--- config.mk ---
export PLATFORM = asap7
export DESIGN_NAME = loom_axil_csr_responder_flat
export DESIGN_NICKNAME = d
export VERILOG_FILES = /design/src/rtl/loom_axil_csr_responder_if.sv /design/src/rtl/loom_axil_csr_responder.sv /design/src/flat_wrapper.sv
export SDC_FILE = /design/constraint.sdc
export NUM_CORES = 1
export LEC_CHECK = 0
export ABC_AREA = 1
export BUFFER_PORTS_ARGS = -buffer_cell BUFx2_ASAP7_75t_R
export CELL_PAD_IN_SITES_DETAIL_PLACEMENT = 0
export CELL_PAD_IN_SITES_GLOBAL_PLACEMENT = 1
export CORE_UTILIZATION = 52
export CORNER = WC
export CTS_CLUSTER_DIAMETER = 8
export DETAILED_ROUTE_END_ITERATION = 8
export GPL_TIMING_DRIVEN = 0
export PLACE_DENSITY_LB_ADDON = 0.1
export SYNTH_ARGS = -nofsm -noshare
export SYNTH_HDL_FRONTEND = slang
export SYNTH_SLANG_ARGS = --single-unit
--- constraint.sdc ---
# times in ps, capacitances in fF
create_clock -name clk_i -period 810 [get_ports clk_i]
set_clock_uncertainty 10 [all_clocks]
set_input_delay 162 -clock clk_i [delete_from_list [all_inputs] [get_ports clk_i]]
set_output_delay 162 -clock clk_i [all_outputs]
set_load 10 [all_outputs]
--- src/rtl/loom_axil_csr_responder_if.sv ---
// AXI-Lite bus bundle between the loom_shell host master and the CSR responder.
// The master modport drives address/data/ready-for-response; the slave answers.
interface loom_axil_csr_responder_if #(
    parameter int ADDR_WIDTH = 20
);
    logic [ADDR_WIDTH-1:0] araddr;
    logic                  arvalid;
    logic                  arready;
    logic [31:0]           rdata;
    logic [1:0]            rresp;
    logic                  rvalid;
    logic                  rready;
    logic [ADDR_WIDTH-1:0] awaddr;
    logic                  awvalid;
    logic                  awready;
    logic [31:0]           wdata;
    logic [3:0]            wstrb;
    logic                  wvalid;
    logic                  wready;
    logic [1:0]            bresp;
    logic                  bvalid;
    logic                  bready;

    modport master (
        output araddr, arvalid, rready, awaddr, awvalid, wdata, wstrb, wvalid, bready,
        input  arready, rdata, rresp, rvalid, awready, wready, bresp, bvalid
    );

    modport slave (
        input  araddr, arvalid, rready, awaddr, awvalid, wdata, wstrb, wvalid, bready,
        output arready, rdata, rresp, rvalid, awready, wready, bresp, bvalid
    );
endinterface

--- src/rtl/loom_axil_csr_responder.sv ---
// AXI-Lite CSR bank (ID, CTRL, IRQ status/mask, scratch) driving the XDMA user IRQ
// and finish flag. One outstanding transaction per channel, all outputs registered.
module loom_axil_csr_responder #(
    parameter int          ADDR_WIDTH = 20,
    parameter int          N_REGS     = 8,
    parameter logic [31:0] ID_VALUE   = 32'h4C4F_4F4D
) (
    input  logic                    clk_i,
    input  logic                    rst_ni,
    loom_axil_csr_responder_if.slave s_axil,
    input  logic [15:0]             event_i,
    output logic                    irq_o,
    output logic                    finish_o
);
    localparam int IDX_W = ADDR_WIDTH - 2;
    localparam int SEL_W = $clog2(N_REGS);

    typedef enum logic {R_IDLE, R_RESP} r_state_e;

    r_state_e          r_state_q;
    logic              arready_q, rvalid_q;
    logic [31:0]       rdata_q;
    logic [1:0]        rresp_q;
    logic              awready_q, wready_q, aw_held_q, w_held_q, bvalid_q;
    logic [1:0]        bresp_q;
    logic [IDX_W-1:0]  aw_idx_q;
    logic [31:0]       wdata_q;
    logic [3:0]        wstrb_q;
    logic [1:0]        ctrl_q;
    logic [15:0]       status_q, mask_q;
    logic [31:0]       scratch_q [N_REGS];
    logic              irq_q, finish_q;

    function automatic logic [31:0] merge_bytes(input logic [31:0] old_v,
                                                input logic [31:0] new_v,
                                                input logic [3:0]  strb);
        logic [31:0] res;
        for (int b = 0; b < 4; b++) begin
            res[8*b +: 8] = strb[b] ? new_v[8*b +: 8] : old_v[8*b +: 8];
        end
        return res;
    endfunction

    logic             aw_hs, w_hs, wr_commit, wr_in_range;
    logic             aw_held_d, w_held_d, bvalid_d;
    logic [IDX_W-1:0] wr_idx, ar_idx;
    logic [SEL_W-1:0] wr_sel, ar_sel;
    logic [31:0]      wr_data, wr_old, wr_merged, rd_word;
    logic [3:0]       wr_strb;
    logic [1:0]       rd_resp;
    logic [15:0]      status_clr;
    logic             unused_addr_lo;

    assign unused_addr_lo = ^{s_axil.araddr[1:0], s_axil.awaddr[1:0]};

    assign aw_hs       = s_axil.awvalid && awready_q;
    assign w_hs        = s_axil.wvalid && wready_q;
    assign wr_commit   = (aw_held_q || aw_hs) && (w_held_q || w_hs);
    assign wr_idx      = aw_held_q ? aw_idx_q : s_axil.awaddr[ADDR_WIDTH-1:2];
    assign wr_data     = w_held_q ? wdata_q : s_axil.wdata;
    assign wr_strb     = w_held_q ? wstrb_q : s_axil.wstrb;
    assign wr_in_range = wr_idx < IDX_W'(N_REGS);
    assign wr_sel      = wr_idx[SEL_W-1:0];
    assign ar_idx      = s_axil.araddr[ADDR_WIDTH-1:2];
    assign ar_sel      = ar_idx[SEL_W-1:0];

    assign aw_held_d = !wr_commit && (aw_held_q || aw_hs);
    assign w_held_d  = !wr_commit && (w_held_q || w_hs);
    assign bvalid_d  = wr_commit || (bvalid_q && !s_axil.bready);

    always_comb begin
        wr_old = scratch_q[wr_sel];
        if (wr_idx == IDX_W'(1)) wr_old = {30'b0, ctrl_q};
        if (wr_idx == IDX_W'(3)) wr_old = {16'b0, mask_q};
    end
    assign wr_merged = merge_bytes(wr_old, wr_data, wr_strb);

    // Write-1-to-clear of IRQ_STATUS; the event OR is applied after, so sets win.
    assign status_clr = (wr_commit && wr_in_range && wr_idx == IDX_W'(2))
                      ? (wr_data[15:0] & {{8{wr_strb[1]}}, {8{wr_strb[0]}}}) : 16'h0;

    always_comb begin
        rd_word = 32'h0;
        rd_resp = 2'b00;
        if (ar_idx >= IDX_W'(N_REGS))  rd_resp = 2'b10;
        else if (ar_idx == IDX_W'(0))  rd_word = ID_VALUE;
        else if (ar_idx == IDX_W'(1))  rd_word = {30'b0, ctrl_q};
        else if (ar_idx == IDX_W'(2))  rd_word = {16'b0, status_q};
        else if (ar_idx == IDX_W'(3))  rd_word = {16'b0, mask_q};
        else                           rd_word = scratch_q[ar_sel];
    end

    always_ff @(posedge clk_i or negedge rst_ni) begin
        if (!rst_ni) begin
            r_state_q <= R_IDLE;
            arready_q <= 1'b0;
            rvalid_q  <= 1'b0;
            rdata_q   <= 32'h0;
            rresp_q   <= 2'b00;
            awready_q <= 1'b0;
            wready_q  <= 1'b0;
            aw_held_q <= 1'b0;
            w_held_q  <= 1'b0;
            bvalid_q  <= 1'b0;
            bresp_q   <= 2'b00;
            aw_idx_q  <= '0;
            wdata_q   <= 32'h0;
            wstrb_q   <= 4'h0;
            ctrl_q    <= 2'b00;
            status_q  <= 16'h0;
            mask_q    <= 16'h0;
            irq_q     <= 1'b0;
            finish_q  <= 1'b0;
            for (int i = 0; i < N_REGS; i++) scratch_q[i] <= 32'h0;
        end else begin
            case (r_state_q)
                R_IDLE: begin
                    arready_q <= 1'b1;
                    if (s_axil.arvalid && arready_q) begin
                        rdata_q   <= rd_word;
                        rresp_q   <= rd_resp;
                        rvalid_q  <= 1'b1;
                        arready_q <= 1'b0;
                        r_state_q <= R_RESP;
                    end
                end
                R_RESP: begin
                    if (s_axil.rready) begin
                        rvalid_q  <= 1'b0;
                        arready_q <= 1'b1;
                        r_state_q <= R_IDLE;
                    end
                end
                default: r_state_q <= R_IDLE;
            endcase

            aw_held_q <= aw_held_d;
            w_held_q  <= w_held_d;
            bvalid_q  <= bvalid_d;
            awready_q <= !aw_held_d && !bvalid_d;
            wready_q  <= !w_held_d && !bvalid_d;
            if (aw_hs) aw_idx_q <= s_axil.awaddr[ADDR_WIDTH-1:2];
            if (w_hs) begin
                wdata_q <= s_axil.wdata;
                wstrb_q <= s_axil.wstrb;
            end
            if (wr_commit) bresp_q <= wr_in_range ? 2'b00 : 2'b10;

            if (wr_commit && wr_in_range) begin
                if (wr_idx == IDX_W'(1))      ctrl_q <= wr_merged[1:0];
                else if (wr_idx == IDX_W'(3)) mask_q <= wr_merged[15:0];
                else if (wr_idx >= IDX_W'(4)) scratch_q[wr_sel] <= wr_merged;
            end
            status_q <= (status_q & ~status_clr) | event_i;

            irq_q    <= ctrl_q[1] && |(status_q & mask_q);
            finish_q <= ctrl_q[0];
        end
    end

    assign s_axil.arready = arready_q;
    assign s_axil.rvalid  = rvalid_q;
    assign s_axil.rdata   = rdata_q;
    assign s_axil.rresp   = rresp_q;
    assign s_axil.awready = awready_q;
    assign s_axil.wready  = wready_q;
    assign s_axil.bvalid  = bvalid_q;
    assign s_axil.bresp   = bresp_q;
    assign irq_o          = irq_q;
    assign finish_o       = finish_q;
endmodule

--- src/flat_wrapper.sv ---
// flat-port wrapper written by rule: the top's interface ports become plain ports
module loom_axil_csr_responder_flat 
#(
    parameter int          ADDR_WIDTH = 20,
    parameter int          N_REGS     = 8,
    parameter logic [31:0] ID_VALUE   = 32'h4C4F_4F4D
)
  (clk_i, rst_ni, event_i, irq_o, finish_o, s_axil_araddr, s_axil_arvalid, s_axil_rready, s_axil_awaddr, s_axil_awvalid, s_axil_wdata, s_axil_wstrb, s_axil_wvalid, s_axil_bready, s_axil_arready, s_axil_rdata, s_axil_rresp, s_axil_rvalid, s_axil_awready, s_axil_wready, s_axil_bresp, s_axil_bvalid);
  loom_axil_csr_responder_if #(.ADDR_WIDTH(ADDR_WIDTH)) s_axil_i ();
  input  logic clk_i;
  input  logic rst_ni;
  input  logic [15:0] event_i;
  output logic irq_o;
  output logic finish_o;
  input wire logic [$bits(s_axil_i.araddr)-1:0] s_axil_araddr;
  input wire logic [$bits(s_axil_i.arvalid)-1:0] s_axil_arvalid;
  input wire logic [$bits(s_axil_i.rready)-1:0] s_axil_rready;
  input wire logic [$bits(s_axil_i.awaddr)-1:0] s_axil_awaddr;
  input wire logic [$bits(s_axil_i.awvalid)-1:0] s_axil_awvalid;
  input wire logic [$bits(s_axil_i.wdata)-1:0] s_axil_wdata;
  input wire logic [$bits(s_axil_i.wstrb)-1:0] s_axil_wstrb;
  input wire logic [$bits(s_axil_i.wvalid)-1:0] s_axil_wvalid;
  input wire logic [$bits(s_axil_i.bready)-1:0] s_axil_bready;
  output wire logic [$bits(s_axil_i.arready)-1:0] s_axil_arready;
  output wire logic [$bits(s_axil_i.rdata)-1:0] s_axil_rdata;
  output wire logic [$bits(s_axil_i.rresp)-1:0] s_axil_rresp;
  output wire logic [$bits(s_axil_i.rvalid)-1:0] s_axil_rvalid;
  output wire logic [$bits(s_axil_i.awready)-1:0] s_axil_awready;
  output wire logic [$bits(s_axil_i.wready)-1:0] s_axil_wready;
  output wire logic [$bits(s_axil_i.bresp)-1:0] s_axil_bresp;
  output wire logic [$bits(s_axil_i.bvalid)-1:0] s_axil_bvalid;
  assign s_axil_i.araddr = s_axil_araddr;
  assign s_axil_i.arvalid = s_axil_arvalid;
  assign s_axil_i.rready = s_axil_rready;
  assign s_axil_i.awaddr = s_axil_awaddr;
  assign s_axil_i.awvalid = s_axil_awvalid;
  assign s_axil_i.wdata = s_axil_wdata;
  assign s_axil_i.wstrb = s_axil_wstrb;
  assign s_axil_i.wvalid = s_axil_wvalid;
  assign s_axil_i.bready = s_axil_bready;
  assign s_axil_arready = s_axil_i.arready;
  assign s_axil_rdata = s_axil_i.rdata;
  assign s_axil_rresp = s_axil_i.rresp;
  assign s_axil_rvalid = s_axil_i.rvalid;
  assign s_axil_awready = s_axil_i.awready;
  assign s_axil_wready = s_axil_i.wready;
  assign s_axil_bresp = s_axil_i.bresp;
  assign s_axil_bvalid = s_axil_i.bvalid;
  loom_axil_csr_responder #(.ADDR_WIDTH(ADDR_WIDTH), .N_REGS(N_REGS), .ID_VALUE(ID_VALUE)) u_core (.clk_i(clk_i), .rst_ni(rst_ni), .s_axil(s_axil_i), .event_i(event_i), .irq_o(irq_o), .finish_o(finish_o));
endmodule
==> results by stage, run 1 <==
Clocking:
- For this design, the CTS-stage hold fixing added 0 buffers.
- In this run the number of H-tree levels came out at 2.
- In this run, post-CTS repair resized a total of 0 instances.
- The clock latency of the later-clocked register in the worst-skew pair is 145 ps.
- The number of buffers inserted during clock tree synthesis is 36.
- The clock slew seen by the registers of the worst setup and hold paths is 20 ps.
- The clock tree from TritonCTS is done.
- Post-CTS timing repair inserted 0 buffers for setup.
- The CTS root buffer is BUFx4.
- The sink count of the clock tree is 260.
- The maximum buffer depth of the clock tree is 3.

Placement:
- Timing analysis after detailed placement gives a worst setup slack of 155.2 ps.
- The half-perimeter wire length after detailed placement is 4.231 mm.
- The routability congestion estimate is 0.5867.
- The number of I/O port buffers is 134.
- The placement-stage cell area is 250.6 sq um.

GRT:
- The number of global-route vias before repair is 14814.
- The all-layer global routing usage is 13.72%.
- The first global-routing pass estimated 8.657 mm of wire.
- The total overflow left after global routing is 0.
- The largest net degree at the start of global routing is 61.

Min path:
- The type of the worst min-delay path is primary input to async pin.

Logic synthesis:
- Yosys attributes the largest share of cell area to DFFASRHQNx1 44%, NOR2x1 9.9%, AOI21x1 9.4%.
- The most frequently used flop master after synthesis is DFFASRHQNx1.
- The largest area contributor in the synthesized netlist is DFFASRHQNx1.
- Counting flops and latches in the post-synthesis netlist gives 260.
- The synthesized instance count is 1586.
- Counting flops with an async set or reset pin after synthesis yields a share of 100.0%.
- The share of the synthesized area in the top cell type is 44.17%.
- The share of the Yosys chip area taken by registers is 44.17%.
- The number of synthesis warnings is 1.
- The distinct cell type count after synthesis is 35.
- After synthesis the cells add up to 223.2 sq um.
- In this run the mean area of a mapped cell was 0.1407 sq um.

Cells and area:
- The post-route standard cell area excluding fillers is 258.8 sq um.
- The number of nets in the final layout is 2121.
- The number of antenna diodes in the final layout is 0.
- The area added between synthesis and finish is 15.95%.
- The fraction of layout cells with a size suffix above 1 is 18.36%.
- Cells fill 60.97% of the core in the end.
- The sequential cell area is 98.56 sq um.
- The multi-input combinational cell area is 106.4 sq um.
- The filler cell count in the final layout is 2346.

Setup path:
- The maximum fanout encountered on the critical timing path is 10.
- The start-to-end type of the worst setup path is flip-flop to flip-flop.
- Across all register-to-register paths, the minimum setup slack is 181 ps.
- The number of cells on the worst reg-to-reg path is 8.
- The worst setup path is launched from a flip-flop.
- STA puts the critical path data required time at 905 ps.
- The endpoint identified for the worst register-to-register timing path is u_core.scratch_q[115]$_DFFE_PN0P_.
- The worst setup path is captured at a flip-flop.
- Data arrives at the worst endpoint at 725 ps.
- The origin of the critical flop-to-flop path is u_core.aw_held_q$_DFF_PN0_.

STA:
- The count of final max-slew check failures is 0.
- Dividing the final minimum period by the clock period gives 77.71%.
- Setup violations remaining at the end of the flow were counted as 0.
- The clock period could shrink to 629.5 ps.
- After layout, the worst setup slack is 180.5 ps.
- Measured against its own limit, the worst slew margin works out to 28.70%.
- The total negative setup slack is 0 ps.
- Setup repair after global routing left no endpoint under its margin.
- The maximum frequency from static timing analysis is 1589 MHz.
- The final hold violation count is 0.
- For the pin with the worst max-slew slack, the measured transition is 228.1 ps.

Floorplanning:
- The die outline area is 516.0 sq um.
- The horizontal die dimension is 22.72 um.
- The initial utilization of the core area, before any placement, comes to 52.58%.
- During I/O placement, the number of pins put on the boundary was 142.
- The floorplan has 76 rows.
- The floorplan step set the die height to 22.72 um.
- The core region is 424.4 sq um.

Power:
- VDD sags by at most 0.001590 V.
- In this run the static leakage power is 2620 nW.
- In this run the power density over the cells is 3581 nW/um^2.

Drt:
- Before antenna repair, the detailed router went through 4 iterations.
- The overall via count from detail_route is 16361.
- Dividing the detail-routed wire length by the instance count gives 2.640 um.
- The initial detailed-routing violation count is 265.
- The count of nets left with antenna violations once routing finished came out at 0.
- The detailed-route vias per instance is 7.457.
- The number of design rule violations left after detail routing is 0.
- For this block, the routed nets add up to 5.793 mm of wire.

Outcome:
- The run finished with clean final reports.

Flow run:
- The tool flagged a number of max-cap violations equal to 0.
-- cell families after synthesis --
logic type	count (synthesis)	synth area share (%)
AO/OA/AOI/OAI	561	29.26
buffers and inverters	321	8.134
flip-flops	260	44.17
other	2	0.03920
AND/OR/NAND/NOR	442	18.40
-- metrics by stage --
stage | hold WS, ps | power (W) | instances
final | 20.07 | 0.0009266 | 2194
after global routing | 8.617 | 0.0009591 | 2194
after CTS | 17.60 | 0.0009284 | 2194
after detailed placement | 74.62 | 0.0006783 | 2136
after global placement | 74.23 | 0.0006746 | 2132
after floorplan | 68.14 | 0.0005968 | 1846
-- critical path, stage by stage, from the launching register on --
cell         delay [ps]
DFFASRHQNx1          92
BUFx6f               42
BUFx12f              34
AOI21x1              73
INVx2                79
NAND3x2              75
NOR2x2               62
BUFx2                84
AOI21x1              26
-- state kept, by name, summed over array words and instances (netlist names) --
name                   count
u_core.irq_o               1
u_core.s_axil.awready      1
u_core.scratch_q         128
u_core.aw_held_q           1
u_core.wdata_q            32
u_core.wstrb_q             4
u_core.aw_idx_q           18
u_core.s_axil.rresp        1
u_core.ctrl_q              2
u_core.s_axil.rvalid       1
u_core.s_axil.bresp        1
u_core.s_axil.wready       1
u_core.s_axil.rdata       32
u_core.status_q           16
u_core.s_axil.bvalid       1
u_core.s_axil.arready      1
u_core.finish_o            1
u_core.r_state_q           1
u_core.mask_q             16
u_core.w_held_q            1
-- routing by layer --
metal | global-route usage [%] | share of wire [%] | wire, um
M2 | 32.91 | 36 | 2088
M3 | 26.86 | 47 | 2737
M4 | 5.930 | 15 | 856
M5 | 1.932 | 1.9 | 109
M6 | 0 | 0 | 0
M7 | 0 | 0 | 0
-- how the worst max path moves through the flow --
stage	startpoint	endpoint	slack, ps
floorplan	s_axil_wvalid	u_core.mask_q[11]$_DFFE_PN0P_	256
global placement	rst_ni	u_core.s_axil.rdata[9]$_DFFE_PN0P_	-224
detailed placement	s_axil_araddr[4]	u_core.s_axil.rdata[7]$_DFFE_PN0P_	155
CTS	u_core.aw_held_q$_DFF_PN0_	u_core.scratch_q[86]$_DFFE_PN0P_	190
global route	u_core.aw_held_q$_DFF_PN0_	u_core.scratch_q[86]$_DFFE_PN0P_	166
finish	u_core.aw_held_q$_DFF_PN0_	u_core.scratch_q[115]$_DFFE_PN0P_	181
-- where the power goes --
group | leakage [nW] | internal (W) | switching, W
combinational | 1950 | 0.000123 | 0.000257
sequential | 527 | 0.000262 | 0.0000315
clock | 146 | 0.000144 | 0.000107
total | 2620 | 0.000529 | 0.000395
-- synthesized netlist by cell type, types with 6 or more instances --
cell type / n
NOR2x2: 7
INVx2: 7
AO22x1: 90
AO221x1: 8
AO21x1: 123
AND3x1: 6
DFFASRHQNx1: 260
OR2x2: 12
OAI21x1: 81
AOI21x1: 180
AND2x2: 38
AOI22x1: 26
OAI22x1: 28
NOR3x1: 7
NOR2x1: 252
OA21x2: 15
NAND2x1: 94
AOI211x1: 9
BUFx3: 20
BUFx2: 62
NAND3x1: 10
INVx1: 223
-- final cells by class --
type / instances / share of cell area (%)
Buffer: 90 / 3.054
Clock buffer: 58 / 3.161
Inverter: 231 / 3.961
Multi-Input combinational cell: 1003 / 41.10
Sequential cell: 260 / 38.09
Tap cell: 152 / 1.713
Tie cell: 262 / 4.429
Timing Repair Buffer: 138 / 4.491
-- placed cells by master (no fill, tap or decap), types with 7 or more instances in the layout --
cell,netlist,layout
BUFx2,62,211
OA21x2,15,15
BUFx3,20,20
NOR3x1,7,7
NOR2x1,252,252
AOI21x1,180,180
BUFx8,0,37
AO21x1,123,123
OAI21x1,81,81
INVx2,7,7
AO221x1,8,8
INVx1,223,223
OR2x2,12,12
DFFASRHQNx1,260,260
AO22x1,90,90
NAND3x1,10,10
AND2x2,38,38
NOR2x2,7,7
NAND2x1,94,94
AOI211x1,9,9
AOI22x1,26,26
OAI22x1,28,28
TIEHIx1,1,260
No activity file was read; power rests on OpenSTA's default activity.
==> run 2, diff against run 1 <==
Settings changed: CORE_UTILIZATION 52 to 44.
Clock period 810 ps to 516 ps, I/O delays scaled along.
==> run 2 against run 1 <==
The flow now finishes with violations (setup timing). First-iteration DRC count grew 20%. Hold slack worse by 15 ps. Worst setup slack worse by 210 ps. Count of clock-buffer cells in the layout decreased by 29. Total power grew 83%. Maximum frequency rose by 15%. Via count is 6.3% higher. Register-to-register slack lost 210 ps.
==> results by stage, run 2 (synthesis results as in run 1) <==
Outcome:
- The run finished, with violations left.
- The final reports fail on setup timing.

Drt:
- The initial detailed-routing violation count is 318 (+20%).
- The overall via count from detail_route came to 17389 (+6.3%).
- The M4 routed wirelength is 778 um (-9.1%).
- The number of iterations in the first detailed-routing pass is 4 (unchanged).
- The final wirelength was 6.429 mm (+11%).
- The routed wire length on M3 is 3.062 mm (+12%).
- The per-cell routed wire length is 2.710 um (+2.7%).
- The number of nets still failing antenna checks after routing was 0 (unchanged).
- The uppermost metal layer occupied by signal nets is M5.
- The number of design rule violations left after detail routing came to 0 (unchanged).
- The sum of routed wire segments on M2 is 2.491 mm (+19%).
- The detailed-route vias per instance is 7.331 (-1.7%).

Cells and area:
- In the layout the commonest cells are 290 x BUFx2, 260 x DFFASRHQNx1, 260 x TIEHIx1.
- The post-route standard cell area excluding fillers came to 287.4 sq um (+11%).
- The most common cell after layout, fill and taps aside is BUFx2.
- The register ranked first by flip-flop count is u_core.scratch_q.
- The number of flip-flops under the largest register name is 128 (unchanged).
- The number of nets in the final layout was 2285 (+7.7%).
- The area added between synthesis and finish is 28.77%.
- The utilization after layout is 57.08% (-3.9 points).
- The fraction of layout cells with a size suffix above 1 is 26.11% (+7.7 points).
- The final antenna diode count is 0 (unchanged).

Power:
- The worst IR drop on VDD was 0.002798 V (+76%).
- The total power divided by cell area is 5916 nW/um^2 (+65%).
- The standby leakage power is 3403 nW (+30%).

Setup path:
- The start-to-end type of the worst setup path is flip-flop to flip-flop.
- The maximum fanout encountered on the critical timing path came to 10 (unchanged).
- The critical path data arrival time is 631 ps (-93 ps).
- STA classifies the critical path endpoint as a flip-flop.
- The worst setup path is launched from a flip-flop.
- The data required time at the worst endpoint came to 601 ps (-304 ps).

STA:
- The count of final max-slew check failures is 0 (unchanged).
- The setup slack of the critical path after layout is -30.69 ps (-211.2 ps).
- The minimum clock period after layout came to 546.7 ps (-82.76 ps).
- The post-route clock period utilization was 105.9% (+28 points).
- The final hold violation count was 0 (unchanged).
- The measured slew at the worst slew-check pin came to 228.0 ps (-0.1013 ps).
- The maximum frequency from static timing analysis is 1829 MHz (+15%).
- The tightest slew margin relative to the limit was 28.74% (+0.032 points).
- The final hold slack is 5.374 ps (-14.69 ps).
- The final number of setup-violating endpoints is 145 (+145).
- Setup repair after global routing could not meet its margin everywhere.

Clocking:
- The number of buffers inserted during clock tree synthesis is 26 (-28%).
- The maximum buffer depth of the clock tree came to 3 (unchanged).
- TritonCTS built the clock tree.
- The cell sitting at the root of the clock tree is a BUFx8.
- The total number of H-tree levels came to 1 (-1).
- The clock latency of the later-clocked register in the worst-skew pair is 140 ps (-5 ps).
- The clock slew seen by the registers of the worst setup and hold paths came to 22 ps (+2 ps).
- The sink count of the clock tree was 260 (unchanged).

Floorplanning:
- The die outline area came to 601.2 sq um (+17%).
- The count of standard-cell rows was 83 (+9.2%).
- The initial cell density of the core was 44.33% (-8.3 points).
- The area of the placeable core is 503.4 sq um (+19%).
- The y dimension of the die is 24.52 um (+7.9%).
- The number of top-level pins came to 142 (unchanged).
- The horizontal die dimension was 24.52 um (+7.9%).

Placement:
- The placement-stage cell area is 252.0 sq um (+0.55%).
- The half-perimeter wire length after detailed placement is 4.381 mm (+3.5%).
- The number of I/O port buffers is 134 (unchanged).
- The routability congestion estimate is 0.6004 (+2.3%).

GRT:
- The number of global-route vias before repair is 15082 (+1.8%).
- The all-layer global routing usage came to 12.43% (-1.3 points).
- The largest net degree at the start of global routing is 70 (+15%).
- The overall overflow remaining after global route is 0 (unchanged).
- The global-route wire length before repair was 9.245 mm (+6.8%).

Min path:
- The type of the worst min-delay path is primary input to flip-flop.

Flow run:
- The number of maximum-capacitance violations is 0 (unchanged).
==> run 2: stage by stage <==
stage	setup WS, ps	instances	power (W)	setup TNS (ps)
after detailed placement	-112.3	2150	0.001074	-14783
after global routing	-43.80	2372	0.001752	-4773
after global placement	-473.0	2146	0.001068	-130000
final	-30.69	2372	0.001700	-2439
after floorplan	-4.407	1846	0.0009380	-43.93
after CTS	-20.84	2330	0.001683	-1341
==> run 2: where the power goes <==
group	total [W]	internal (W)	switching, W
sequential	0.000462	0.000411	0.0000506
combinational	0.000696	0.000254	0.000439
clock	0.000542	0.000304	0.000238
total	0.00170	0.000969	0.000727
==> run 2: what timing repair did <==
| action | in CTS | in global routing |
|---|---|---|
| pin swaps | 65 | 56 |
| cloned | 9 | 11 |
| setup buffers | 48 | 31 |
| hold buffers | 76 | 0 |
| endpoints found under the hold margin | 201 | 0 |
| gates resized for setup | 138 | 55 |
| endpoints found under the setup margin | 156 | 156 |
==> run 2: worst paths after layout <==
kind	from	end	slack, ps	cells after the start
worst max-delay path	u_core.aw_held_q$_DFF_PN0_	u_core.scratch_q[9]$_DFFE_PN0P_	-31	11
worst min-delay path	event_i[5]	u_core.status_q[5]$_DFF_PN0_	5	4
worst max register to register	u_core.aw_held_q$_DFF_PN0_	u_core.scratch_q[9]$_DFFE_PN0P_	-31	11
worst min register to register	u_core.s_axil.rdata[19]$_DFFE_PN0P_	u_core.s_axil.rdata[19]$_DFFE_PN0P_	73	1
max in group asynchronous	rst_ni	u_core.s_axil.rdata[10]$_DFFE_PN0P_	304	5
min in group asynchronous	rst_ni	u_core.wdata_q[29]$_DFFE_PN0P_	19	4
==> run 2: area by class of cell <==
cell class                 count  area [sq um]
timing repair buffer         311         28.43
tap                          166         4.841
multi-input combinational   1005         109.0
clock buffer                  29         8.602
fill                        2622         216.1
tie                          262         11.46
clock inverter                19         4.461
buffer                        89         11.65
sequential                   260         98.56
inverter                     231         10.40
==> run 2: worst max-delay path, stage by stage (launching register included) <==
cell and delay (ps):
DFFASRHQNx1 93, BUFx6f 43, BUFx12f 33, BUFx12f 27, NOR3x1 22, AO22x2 53
NAND3x2 29, BUFx3 38, NOR2x2 42, BUFx6f 56, NOR2x1 26, AOI21x1 20
==> run 2: metal layers <==
layer / vias up / global-route usage [%]
M1: 6161 / -
M6: 0 / 0
M4: 97 / 3.370
M2: 9907 / 31.46
M5: 0 / 1.684
M7: - / 0
M3: 1224 / 24.40
==> run 3, diff against run 2 <==
Settings changed: CORE_ASPECT_RATIO set to 2, CTS_CLUSTER_SIZE set to 28.
==> run 3 against run 2 <==
The run still ends with setup timing unresolved. Hold slack gained 1.8 ps. Count of clock-buffer cells in the layout is 12 lower. Global-route usage rose by 0.55 points. Total power fell by 9.6%. Non-clock buffer count fell by 15. Critical endpoint is now u_core.scratch_q[4]$_DFFE_PN0P_. Largest power group unchanged. Highest routed layer unchanged.
==> results by stage, run 3 (synthesis results as in run 1) <==
Floorplanning:
- The count of standard-cell rows is 117 (+41%).
- The number of top-level pins was 142 (unchanged).
- The die outline area is 606.7 sq um (+0.91%).
- The area of the placeable core is 501.5 sq um (-0.38%).
- The horizontal die dimension is 17.92 um (-27%).
- The y dimension of the die is 33.85 um (+38%).
- The initial cell density of the core was 44.50% (+0.17 points).

Placement:
- The half-perimeter wire length after detailed placement is 4.872 mm (+11%).
- The number of I/O port buffers is 134 (unchanged).
- The cell count after placement is 2218 (+3.2%).
- The routability congestion estimate is 0.5975 (-0.48%).

Min path:
- The path with the worst hold slack has its endpoint at u_core.s_axil.wready$_DFF_PN0_.
- The count of cells along the worst hold path came to 3 (-1).
- The worst hold path belongs to the class primary input to flip-flop.
- The startpoint of the worst hold path is s_axil_bready.

Setup path:
- The biggest cell delay along the critical path came to 94 ps (+2 ps).
- In this design, the critical path's most frequently occurring cell is BUFx6f.
- The critical path data arrival time is 623 ps (-8 ps).
- The maximum fanout encountered on the critical timing path came to 9 (-1).
- The number of cells on the worst reg-to-reg path is 12 (+1).
- The slowest stage of the critical path belongs to the cell DFFASRHQNx1.
- The critical path startpoint category is a flip-flop.
- The origin of the critical flop-to-flop path is u_core.aw_held_q$_DFF_PN0_.
- The endpoint of the lowest-slack register-to-register path is u_core.scratch_q[4]$_DFFE_PN0P_.
- The register-to-register setup slack is -31 ps (about the same).
- Traced cell by cell, the critical path runs through BUFx6f, BUFx12f, OAI21x1, NAND2x2, BUFx6f, BUFx6f, OAI22x1, OAI21x1, AOI21x1, AOI21x1, BUFx6f, AOI21x1.
- The kind of capture point of the worst setup path is a flip-flop.
- The data required time at the worst endpoint came to 592 ps (-8 ps).
- The worst setup path is of the flip-flop to flip-flop kind.

Flow run:
- The number of maximum-capacitance violations is 0 (unchanged).

Clocking:
- The total number of H-tree levels is 1 (unchanged).
- CTS placed an instance of BUFx8 at the clock tree root.
- The number of buffers inserted during clock tree synthesis is 15 (-42%).
- The maximum buffer depth of the clock tree is 3 (unchanged).
- The sink count of the clock tree was 260 (unchanged).
- The clock latency of the later-clocked register in the worst-skew pair is 125 ps (-15 ps).
- TritonCTS built the clock tree.
- The clock slew seen by the registers of the worst setup and hold paths was 25 ps (+3 ps).

Power:
- The proportion of power drawn by flip-flops and latches was 30.1% (+2.9 points).
- The standby leakage power was 3171 nW (-6.8%).
- The worst IR drop on VDD was 0.004259 V (+52%).
- The relative contribution of the clock network to total power came to 22.5% (-9.4 points).
- The total power divided by cell area is 5490 nW/um^2 (-7.2%).
- The internal power component is 0.0008449 W (-13%).
- The combinational share of power is 47.4% (+6.5 points).
- The reported net switching power came to 0.0006879 W (-5.4%).
- The fraction of power spent switching nets was 44.78% (+2.0 points).

STA:
- The tightest slew margin relative to the limit is 23.02% (-5.7 points).
- The measured slew at the worst slew-check pin is 246.3 ps (+18.29 ps).
- The final hold violation count was 0 (unchanged).
- The count of final max-slew check failures is 0 (unchanged).
- The post-route clock period utilization is 106.0% (about the same).
- The final hold slack is 7.146 ps (+1.772 ps).
- The final number of setup-violating endpoints is 152 (+4.8%).
- The setup slack of the critical path after layout was -31.08 ps (-0.3909 ps).
- Setup repair after global routing could not meet its margin everywhere.
- The minimum clock period after layout was 547.1 ps (+0.3909 ps).
- The maximum frequency from static timing analysis is 1828 MHz (about the same).
- The total negative setup slack came to -2553 ps (-114.2 ps).

Cells and area:
- The area added between synthesis and finish is 25.38%.
- The number of standard cells in the layout, taps in and fillers out is 2402 (+1.3%).
- The register ranked first by flip-flop count is u_core.scratch_q.
- The fraction of layout cells with a size suffix above 1 is 24.40% (-1.7 points).
- The utilization after layout came to 55.79% (-1.3 points).
- The top cell types in the final layout, fill and taps aside, are 277 x BUFx2, 260 x DFFASRHQNx1, 260 x TIEHIx1.
- The filler cell count in the final layout is 2731 (+4.2%).
- The most common cell after layout, fill and taps aside is BUFx2.
- The final antenna diode count is 0 (unchanged).
- The number of nets in the final layout was 2259 (-1.1%).
- The number of flip-flops under the largest register name was 128 (unchanged).

Drt:
- The number of nets still failing antenna checks after routing is 0 (unchanged).
- The per-cell routed wire length was 2.789 um (+2.9%).
- The number of iterations in the first detailed-routing pass is 4 (unchanged).
- The final wirelength is 6.698 mm (+4.2%).
- The routed wire length on M3 came to 3.926 mm (+28%).
- The initial detailed-routing violation count came to 305 (-4.1%).
- The overall via count from detail_route is 17143 (-1.4%).
- The number of design rule violations left after detail routing is 0 (unchanged).
- The sum of routed wire segments on M2 is 2.091 mm (-16%).
- The detailed-route vias per instance is 7.137 (-2.6%).
- The M4 routed wirelength came to 426 um (-45%).

GRT:
- The all-layer global routing usage is 12.97% (+0.55 points).
- The number of global-route vias before repair is 15472 (+2.6%).
- The largest net degree at the start of global routing is 69 (-1.4%).
- The overall overflow remaining after global route came to 0 (unchanged).
- The global-route wire length before repair is 9.598 mm (+3.8%).

Outcome:
- The flow ran to the end, but the final reports show violations.
- The final reports fail on setup timing.
-- run 3: cell count changes in the layout (fill, tap and decap cells not counted), moves of 3 or more --
| cell | delta |
|---|---|
| BUFx2 | -13 |
| NOR2x1 | +13 |
| NOR2x2 | -13 |
| BUFx16f | -12 |
| BUFx12f | -8 |
| BUFx6f | +7 |
| CKINVDCx10 | -4 |
| AO22x1 | -3 |
| AO22x2 | +3 |
-- run 3: cell type report --
cell class                      count  area (sq um)  share of cell area (%)
Clock buffer                       17         4.782                   1.709
Timing Repair Buffer              296         26.07                   9.317
Sequential cell                   260         98.56                   35.23
Multi-Input combinational cell   1005         108.2                   38.67
Inverter                          231         10.41                   3.721
Tap cell                          234         6.823                   2.439
Tie cell                          262         11.46                   4.096
Clock inverter                      8         1.648                  0.5888
Buffer                             89         11.85                   4.237
-- run 3: metrics by stage --
step	power, W	area [sq um]	setup WS [ps]
2_1_floorplan	0.0009380	235.5	-4.407
4_1_cts	0.001510	272.9	-26.33
6_report	0.001536	279.8	-31.08
3_5_place_dp	0.001087	253.9	-104.0
3_3_place_gp	0.001081	252.1	-495.6
5_1_grt	0.001583	279.8	-43.38
-- run 3: critical path: cells and delay by family (launching register included) --
family / cells / cell delay, ps
compound gates: 6 / 168
buf+inv: 5 / 185
flops: 1 / 94
simple gates: 1 / 39
-- run 3: timing repair --
item | CTS | global route
gates resized for setup | 105 | 54
pin swaps | 48 | 50
endpoints found under the setup margin | 156 | 156
hold buffers | 62 | 6
hold endpoints to repair | 94 | 6
cloned | 8 | 8
setup buffers | 41 | 36
-- run 3: power groups by stage --
stage | registers [W] | logic [W] | clock network, W
6_report | 0.000462 | 0.000727 | 0.000346
5_1_grt | 0.000466 | 0.000754 | 0.000362
4_1_cts | 0.000462 | 0.000699 | 0.000349
3_5_place_dp | 0.000469 | 0.000618 | 0
3_3_place_gp | 0.000470 | 0.000611 | 0
2_1_floorplan | 0.000464 | 0.000474 | 0
-- run 3: worst max-delay path by stage --
stage                                               from                               end  slack, ps
after global placement                            rst_ni    u_core.aw_idx_q[4]$_DFFE_PN0P_       -496
final                         u_core.aw_held_q$_DFF_PN0_   u_core.scratch_q[4]$_DFFE_PN0P_        -31
after floorplan           u_core.s_axil.wready$_DFF_PN0_     u_core.mask_q[11]$_DFFE_PN0P_         -4
after CTS                     u_core.aw_held_q$_DFF_PN0_  u_core.scratch_q[42]$_DFFE_PN0P_        -26
after global routing          u_core.aw_held_q$_DFF_PN0_  u_core.scratch_q[97]$_DFFE_PN0P_        -43
after detailed placement      u_core.aw_held_q$_DFF_PN0_  u_core.scratch_q[83]$_DFFE_PN0P_       -104
-- run 3: layer usage --
layer / vias to the layer above / GRT usage (%) / part of all wire (%)
M2: 9950 / 25.26 / 31
M6: 0 / 0 / 0
M5: 0 / 3.182 / 3.8
M1: 6098 / - / -
M4: 133 / 1.388 / 6.4
M7: - / 0 / 0
M3: 962 / 32.09 / 59
